===== config.mk =====
export PLATFORM = asap7
export DESIGN_NAME = cache_controller
export DESIGN_NICKNAME = d
export VERILOG_FILES = /design/src/rtl/cache_controller.sv
export SDC_FILE = /design/constraint.sdc
export NUM_CORES = 1
export LEC_CHECK = 0
export ABC_AREA = 1
export BUFFER_PORTS_ARGS = -buffer_cell BUFx2_ASAP7_75t_R
export CORE_MARGIN = 0.75
export CORE_UTILIZATION = 50
export CORNER = WC
export CTS_BUF_LIST = BUFx4_ASAP7_75t_R
export CTS_CLUSTER_SIZE = 14
export DETAILED_ROUTE_END_ITERATION = 6
export GPL_TIMING_DRIVEN = 1
export PLACE_DENSITY = 0.76
export RECOVER_POWER = 25
export SYNTH_ARGS = -nofsm -noshare
export SYNTH_HDL_FRONTEND = slang
export SYNTH_SLANG_ARGS = --single-unit

===== constraint.sdc =====
# times in ps, capacitances in fF
create_clock -name clk -period 850 [get_ports clk]
set_clock_uncertainty 10 [all_clocks]
set_input_delay 42.5 -clock clk [delete_from_list [all_inputs] [get_ports clk]]
set_output_delay 42.5 -clock clk [all_outputs]
set_load 2 [all_outputs]

===== src/rtl/cache_controller.sv =====
// rtl/cache_controller.sv - direct-mapped write-through cache controller, 16 lines x 1 word
module cache_controller #(
    parameter int MEM_WAIT = 2
) (
    input  logic        clk,
    input  logic        rst,
    input  logic        cpu_req,
    input  logic        cpu_we,
    input  logic [7:0]  cpu_adr,
    input  logic [15:0] cpu_wdata,
    output logic [15:0] cpu_rdata,
    output logic        cpu_ready,
    output logic        busy,
    output logic [7:0]  mem_adr,
    output logic        mem_read_en,
    output logic        mem_write_en,
    output logic [15:0] mem_write_data,
    input  logic [15:0] mem_read_data,
    output logic [15:0] hit_count,
    output logic [15:0] miss_count
);

    typedef enum logic [1:0] {IDLE, FILL, WRITE, RESP} state_t;

    localparam logic [3:0] LAST_WAIT = 4'(MEM_WAIT - 1);

    state_t      state;
    logic [15:0] line_data [16];
    logic [3:0]  line_tag  [16];
    logic [15:0] valid;

    logic [7:0]  req_adr;
    logic        req_we;
    logic [15:0] req_wdata;
    logic [3:0]  wait_cnt;

    logic [3:0]  cpu_idx;
    logic [3:0]  cpu_tag;
    logic [3:0]  req_idx;
    logic        cpu_hit;
    logic        req_hit;
    logic        fill_done;
    logic        write_update;

    assign cpu_idx      = cpu_adr[3:0];
    assign cpu_tag      = cpu_adr[7:4];
    assign req_idx      = req_adr[3:0];
    assign cpu_hit      = valid[cpu_idx] && (line_tag[cpu_idx] == cpu_tag);
    assign req_hit      = valid[req_idx] && (line_tag[req_idx] == req_adr[7:4]);
    assign fill_done    = (state == FILL) && (wait_cnt == LAST_WAIT);
    // A write that misses leaves the line alone (no-write-allocate).
    assign write_update = (state == WRITE) && req_hit;

    // Line data and tag storage; unreset because valid gates visibility.
    always_ff @(posedge clk) begin
        if (fill_done) begin
            line_data[req_idx] <= mem_read_data;
            line_tag[req_idx]  <= req_adr[7:4];
        end else if (write_update) begin
            line_data[req_idx] <= req_wdata;
        end
    end

    // Control FSM with registered outputs, statistics and valid bits.
    always_ff @(posedge clk or posedge rst) begin
        if (rst) begin
            state          <= IDLE;
            valid          <= '0;
            cpu_ready      <= 1'b0;
            busy           <= 1'b0;
            mem_read_en    <= 1'b0;
            mem_write_en   <= 1'b0;
            mem_adr        <= '0;
            mem_write_data <= '0;
            cpu_rdata      <= '0;
            hit_count      <= '0;
            miss_count     <= '0;
            req_adr        <= '0;
            req_we         <= 1'b0;
            req_wdata      <= '0;
            wait_cnt       <= '0;
        end else begin
            case (state)
                IDLE: begin
                    cpu_ready <= 1'b0;
                    // The CPU still holds cpu_req during the ready pulse, so ignore it then.
                    if (cpu_req && !cpu_ready) begin
                        req_adr   <= cpu_adr;
                        req_we    <= cpu_we;
                        req_wdata <= cpu_wdata;
                        busy      <= 1'b1;
                        if (cpu_we) begin
                            mem_adr        <= cpu_adr;
                            mem_write_data <= cpu_wdata;
                            mem_write_en   <= 1'b1;
                            state          <= WRITE;
                        end else if (cpu_hit) begin
                            cpu_rdata <= line_data[cpu_idx];
                            hit_count <= hit_count + 16'd1;
                            state     <= RESP;
                        end else begin
                            mem_adr     <= cpu_adr;
                            mem_read_en <= 1'b1;
                            wait_cnt    <= '0;
                            miss_count  <= miss_count + 16'd1;
                            state       <= FILL;
                        end
                    end
                end
                FILL: begin
                    if (wait_cnt == LAST_WAIT) begin
                        cpu_rdata      <= mem_read_data;
                        valid[req_idx] <= 1'b1;
                        mem_read_en    <= 1'b0;
                        state          <= RESP;
                    end else begin
                        wait_cnt <= wait_cnt + 4'd1;
                    end
                end
                WRITE: begin
                    mem_write_en <= 1'b0;
                    state        <= RESP;
                end
                RESP: begin
                    cpu_ready <= 1'b1;
                    busy      <= 1'b0;
                    state     <= IDLE;
                end
                default: begin
                    state <= IDLE;
                end
            endcase
        end
    end

endmodule


==> flow_summary.yaml, run 1 <==
sta:
  worst_slew_pin_slew_ps: 513
  final.hold.worst_slack_ps: 11.0
  finalCriticalPeriod_ps: 799
  achievable-frequency_mhz: 1250
  min_period_over_period: 0.940
  maxSlewViolCount: 124
  slew_headroom: -0.602
  setup_viol_count_final: 0
  final.setup.tns_ps: 0
  final_hold_viol_count: 0
  rsz0062_at_grt: "false"
status:
  violations: "slew limit"
  outcome: "finished, violations left"
layout:
  antenna-diode-count: 0
  drive_gt1_frac: 0.219
  nNetsFinal: 3353
  final_cell_mix: "OAI21x1_ASAP7_75t_R, INVx1_ASAP7_75t_R, BUFx2_ASAP7_75t_R"
  final_core_utilization: 0.554
  syn_to_final_growth_pct: 10.3
  final_common_cell: "OAI21x1_ASAP7_75t_R"
clock_network:
  cts-root-buf: "BUFx4_ASAP7_75t_R"
  cts_tree: "built"
  cts_buffer_depth: 3
  cts_buffer_count: 78
  clk_latency_ps: 161
  clock_tree.htree_level_count: 3
  cts.reportedPaths.clkPinSlew_ps: 27
  sinks_on_clock_net: 442
logic_synthesis:
  yosys_cell_types: 34
  synth-seq-cells: 442
  post_synth_and_or_nand_nor_area_fraction: 0.117
  syn_area_per_cell_um2: 0.125
  synth_area_um2: 367
  synth-compound-area-share: 0.379
  asyncSetResetFlopFracSynth: 0.276
  seq_area_frac_synth: 0.381
  synth-xor-area-share: 0.0144
  yosysWarnings: 1
  synth_ff_type: "DFFHQNx1_ASAP7_75t_R"
  main_combinational_cell_family_by_area_after_synthesis: "compound AO/OA/AOI/OAI gates"
  syn-instance-count: 2923
  synth_adder_area_share: 0
routing:
  antenna_left: 0
  detail_route.drc_violations: 0
  drt_pass1_iterations: 4
  drt-total-wl_mm: 8.88
  vias: 27600
  drt_iter0_markers: 382
  routedWlPerCell_um: 2.46
  drt-vias-per-instance: 7.65
critical_path:
  reg2regPathDepth: 15
  critPathCaptureType: "flop"
  critical_path.max_fanout: 17
  critPathKind: "flop to flop"
  crit_chain: "BUFx6f -> NOR2x2 -> BUFx2 -> AOI22x1 -> AOI21x1 -> INVx1 -> NAND2x1 -> OAI21x1 -> NAND2x2 -> NAND2x2 -> NOR2x2 -> INVx4 -> OAI21x1 -> BUFx2 -> OAI21x1"
  critPathLaunchType: "flop"
  critPathRequiredTime_ps: 984
  worst_ep_arrival_time_ps: 933
  critical-path-slowest-cell: "DFFASRHQNx1_ASAP7_75t_R"
  critical_path.reg2reg.startpoint: "req_adr[1]"
  ff2ff_setup_slack_ps: 51
  critical-path-top-cell-by-count: "OAI21x1_ASAP7_75t_R"
  rr_endpoint: "line_data[2][9]"
  slowest_delay_ps: 134
placement:
  port_buffers: 119
  gpl.final_weighted_congestion: 0.602
  estimated_wirelength_of_the_detail_placed_design_mm: 5.78
grt:
  global_route.overflow_total: 0
  grt_usage: 0.130
  grt_max_degree: 110
  grt_pass1_wl_mm: 13.6
  via_count_of_the_first_global_routing_pass: 25100
power_and_ir_drop:
  power.static_leakage_nw: 4310
  totalPowerFinal_mw: 2.35
  power_density_nw_per_um2: 5810
  vdd_drop_max_v: 0.00371
floorplanning:
  fp.dieW_um: 28.6
  placeable_core_region_um2: 730
  floorplan.initialDensity: 0.502
  ios: 120
  die_area_um2: 817
  row_count: 100
  dieHeight_um: 28.6
run:
  max_cap_viol_count: 0
min_path:
  worst_hold_path.num_cells: 7
  min_delay_worst_endpoint: "cpu_rdata[3]"
  hold_class: "input port to flop"
  holdCritStartpoint: "mem_read_data[3]"
[worst max-delay path: cells and delay by family (launching register included)]
kind	cells	cell delay, ps
AOI/OAI and AO/OA	5	144
buffers and inverters	5	292
DFF	1	134
and+or+nand+nor	5	187
[flip-flops by register name, summed over array words and instances, names as in the netlist, 16 cells and up]
name            cells
cpu_rdata          16
hit_count          16
line_data         256
line_tag           64
mem_write_data     16
miss_count         16
req_wdata          16
valid              16
[what timing repair did]
action                                  in CTS  in global routing
setup buffers                                0                  2
hold buffers                               164                  1
endpoints found under the setup margin       0                 26
hold endpoints to repair                   202                  1
[synth_stat cells (all sizes together) (43+ instances only)]
cell	instances	area share
INV	517	0.062
AO21	315	0.075
NAND2	143	0.035
OAI21	707	0.22
AND2	50	0.012
DFFHQN	320	0.25
OA21	117	0.033
AND3	43	0.010
BUF	196	0.046
DFFASRHQN	122	0.13
NOR2	162	0.040
AOI21	93	0.030
[metal layers]
layer | routed length (um) | share of wire | up-vias | GRT usage
M5 | 205 | 0.023 | 4 | 0.0268
M3 | 4480 | 0.50 | 2093 | 0.271
M2 | 3020 | 0.34 | 15200 | 0.303
M4 | 1170 | 0.13 | 203 | 0.0295
M1 | - | - | 10200 | -
M7 | 3 | 0.00034 | - | 0
M6 | 0 | 0 | 4 | 0
[where the power goes]
group | switching (mW) | internal (mW)
Combinational | 0.670 | 0.406
Sequential | 0.108 | 0.788
Clock | 0.177 | 0.196
Total | 0.955 | 1.39
[kinds of logic (layout without fill, tap and decap cells)]
logic type,Yosys count,count (layout)
simple gates,461,461
buf+inv,713,1028
compound gates,1273,1273
other cells,1,122
xor+xnor,33,33
flops,442,442
[how the worst max path moves through the flow]
stage,startpoint,cells past startpoint,slack (ps),end
2_1_floorplan,req_adr[0],17,175,line_data[3][0]
3_3_place_gp,req_adr[0],14,56,line_data[6][5]
3_5_place_dp,req_adr[0],14,41,line_data[0][7]
4_1_cts,req_adr[0],14,29,line_data[9][9]
5_1_grt,req_adr[1],15,28,line_data[4][5]
6_report,req_adr[1],15,51,line_data[2][9]
[through the flow]
stage          setup slack [ps]  instance area (um^2)  cells
2_1_floorplan               175                   372   3044
3_3_place_gp               55.7                   380   3313
3_5_place_dp               40.7                   380   3313
4_1_cts                    29.3                   404   3607
5_1_grt                    28.4                   405   3610
6_report                   51.2                   405   3610
[final cells by class]
cell class,count,area [um^2]
Tap cell,251,7.32
Clock inverter,12,0.787
Tie cell,122,5.34
Timing Repair Buffer,381,29.4
Inverter,517,23.0
Sequential cell,442,140
Clock buffer,118,12.0
Fill cell,3442,326
Multi-Input combinational cell,1767,187
Power figures use the tool's default switching activity.
==> run 2: changes to the inputs <==
- BUFFER_PORTS_ARGS: -buffer_cell BUFx2_ASAP7_75t_R -> unset
- DONT_BUFFER_PORTS: unset -> 1
- PLACE_DENSITY: 0.76 -> 0.75
==> run 2 against run 1 <==
The run still ends with slew limit unresolved. Die area did not move. Utilization fell by 0.43 points. Sequential share of layout area rose by 0.27 points. Power increased by 0.17%. Routed wire length down 4.1%. Flip-flop and latch count is the same. Critical path type unchanged. Critical endpoint is now line_data[2][1].
==> flow_summary.yaml, run 2 (same netlist as run 1, synthesis figures left out) <==
floorplanning:
  fp.dieW_um: 28.6
  die_area_um2: 817
  floorplan.initialDensity: 0.502
  placeable_core_region_um2: 730
  dieHeight_um: 28.6
  row_count: 100
  ios: 120
clock_network:
  cts_buffer_depth: 3
  clock_tree.htree_level_count: 3
  cts_buffer_count: 78
  cts-root-buf: "BUFx4_ASAP7_75t_R"
  cts_tree: "built"
  clk_latency_ps: 163
  cts.repair_timing.setup_buffer_count: 0
  holdBufCountCts: 241
  cts.reportedPaths.clkPinSlew_ps: 30
  sinks_on_clock_net: 442
layout:
  syn_to_final_growth_pct: 9.48
  top_regs: "line_data: 256 flops, line_tag: 64 flops"
  multi_input_area_um2: 187
  final_cell_mix: "OAI21x1_ASAP7_75t_R, INVx1_ASAP7_75t_R, DFFHQNx1_ASAP7_75t_R"
  largest_register: "line_data"
  drive_gt1_frac: 0.211
  nFillCells: 3425
  number_of_flip_flops_in_the_largest_register: 256
  regArea_um2: 140
  nNetsFinal: 3309
  design_area_um2: 401
  antenna-diode-count: 0
  final_core_utilization: 0.550
  final_common_cell: "OAI21x1_ASAP7_75t_R"
routing:
  antenna_left: 0
  drt-vias-per-instance: 7.63
  drt_iter0_markers: 506
  drt_pass1_iterations: 4
  vias: 27300
  detail_route.drc_violations: 0
  drt-total-wl_mm: 8.52
  routedWlPerCell_um: 2.38
critical_path:
  worst_path_dominant_cell_family: "compound AO/OA/AOI/OAI gates"
  critPathRequiredTime_ps: 981
  slowest_delay_ps: 141
  cp.buffers_inverters: 4
  worst_ep_arrival_time_ps: 955
  critical_path.max_fanout: 17
  critical-path-slowest-cell: "OAI21x1_ASAP7_75t_R"
  critPathCaptureType: "flop"
  crit_chain: "BUFx3 -> INVx5 -> NAND2x1 -> BUFx2 -> OAI22x1 -> OAI21x1 -> NAND2x1 -> OAI21x1 -> AOI21x1 -> NAND2x2 -> NOR2x2 -> INVx4 -> OAI21x1 -> OAI21x1"
  critical-path-top-cell-by-count: "OAI21x1_ASAP7_75t_R"
  critPathLaunchType: "flop"
  critPathKind: "flop to flop"
grt:
  global_route.overflow_total: 0
  via_count_of_the_first_global_routing_pass: 24400
  grt_max_degree: 183
  grt_pass1_wl_mm: 13.2
  grt_usage: 0.124
sta:
  rsz0062_at_grt: "false"
  timing.final.ws_setup_ps: 25.4
  final_hold_viol_count: 0
  min_period_over_period: 0.970
  slew_headroom: -0.366
  final.setup.tns_ps: 0
  worst_slew_pin_slew_ps: 437
  achievable-frequency_mhz: 1210
  finalCriticalPeriod_ps: 825
  setup_viol_count_final: 0
  maxSlewViolCount: 165
power_and_ir_drop:
  share_comb_of_total_power: 0.454
  power.static_leakage_nw: 4250
  power_density_nw_per_um2: 5860
  sequential_share_of_power: 0.381
  vdd_drop_max_v: 0.00332
  total_net_switching_power_mw: 0.950
  sw_frac_of_total: 0.404
  share_of_total_power_in_the_clock_network: 0.165
  p_int_mw: 1.40
placement:
  gpl.final_weighted_congestion: 0.622
  preCtsSetupSlack_ps: 57.7
  estimated_wirelength_of_the_detail_placed_design_mm: 5.47
  placedInstanceArea_um2: 370
  port_buffers: 0
status:
  outcome: "finished, violations left"
  violations: "slew limit"
run:
  max_cap_viol_count: 0
min_path:
  hold_class: "input port to flop"
run 2: changes by cell type in the layout (fill, tap and decap cells not counted), sizes merged:
cell,delta
BUF,-39
INV,+4
run 2: worst paths after layout:
path,start,endpoint,slack (ps),cells after the start
setup / recovery,req_adr[0],line_data[2][1],25,14
setup reg to reg,req_adr[0],line_data[2][1],25,14
min in group asynchronous,rst,mem_write_data[0],98,7
hold / removal,mem_read_data[9],line_data[13][9],11,6
max in group asynchronous,rst,req_adr[1],604,7
hold reg to reg,wait_cnt[2],wait_cnt[2],72,1
run 2: routing by layer:
metal,global-route usage,share of wire,vias up,routed length (um)
M1,-,-,10100,-
M2,0.290,0.35,14900,2940
M3,0.260,0.50,2076,4300
M4,0.0315,0.13,180,1120
M5,0.0213,0.019,2,159
M6,0,0,0,0
M7,0,0,-,0
run 2: final cells by class:
class,count,share of cell area
clock buffer,123,0.0313
clock inverter,16,0.00283
inverter,517,0.0573
multi-input combinational,1767,0.466
sequential,442,0.348
tap,251,0.0182
tie,122,0.0133
timing repair buffer,337,0.0631
run 2: stage by stage:
step / power (mW) / cells / hold slack (ps)
5_1_grt: 2.43 / 3575 / 0.724
4_1_cts: 2.34 / 3566 / 0.215
3_5_place_dp: 1.90 / 3186 / 41.8
2_1_floorplan: 1.81 / 3044 / 39.8
6_report: 2.35 / 3575 / 11.3
3_3_place_gp: 1.88 / 3186 / 40.8
run 2: power groups by stage:
| stage | Clock (mW) | Sequential, mW | Combinational (mW) |
|---|---|---|---|
| 6_report | 0.388 | 0.896 | 1.07 |
| 5_1_grt | 0.409 | 0.906 | 1.12 |
| 4_1_cts | 0.387 | 0.893 | 1.06 |
| 3_5_place_dp | 0 | 0.910 | 0.991 |
| 3_3_place_gp | 0 | 0.907 | 0.973 |
| 2_1_floorplan | 0 | 0.894 | 0.913 |
run 2: worst reg2reg max path, stage by stage, from the launching register on:
cell and delay [ps]:
DFFASRHQNx1_ASAP7_75t_R 98, BUFx3_ASAP7_75t_R 57, INVx5_ASAP7_75t_R 27, NAND2x1_ASAP7_75t_R 61, BUFx2_ASAP7_75t_R 65, OAI22x1_ASAP7_75t_R 27
OAI21x1_ASAP7_75t_R 21, NAND2x1_ASAP7_75t_R 29, OAI21x1_ASAP7_75t_R 21, AOI21x1_ASAP7_75t_R 31, NAND2x2_ASAP7_75t_R 22, NOR2x2_ASAP7_75t_R 72
INVx4_ASAP7_75t_R 74, OAI21x1_ASAP7_75t_R 150, OAI21x1_ASAP7_75t_R 44
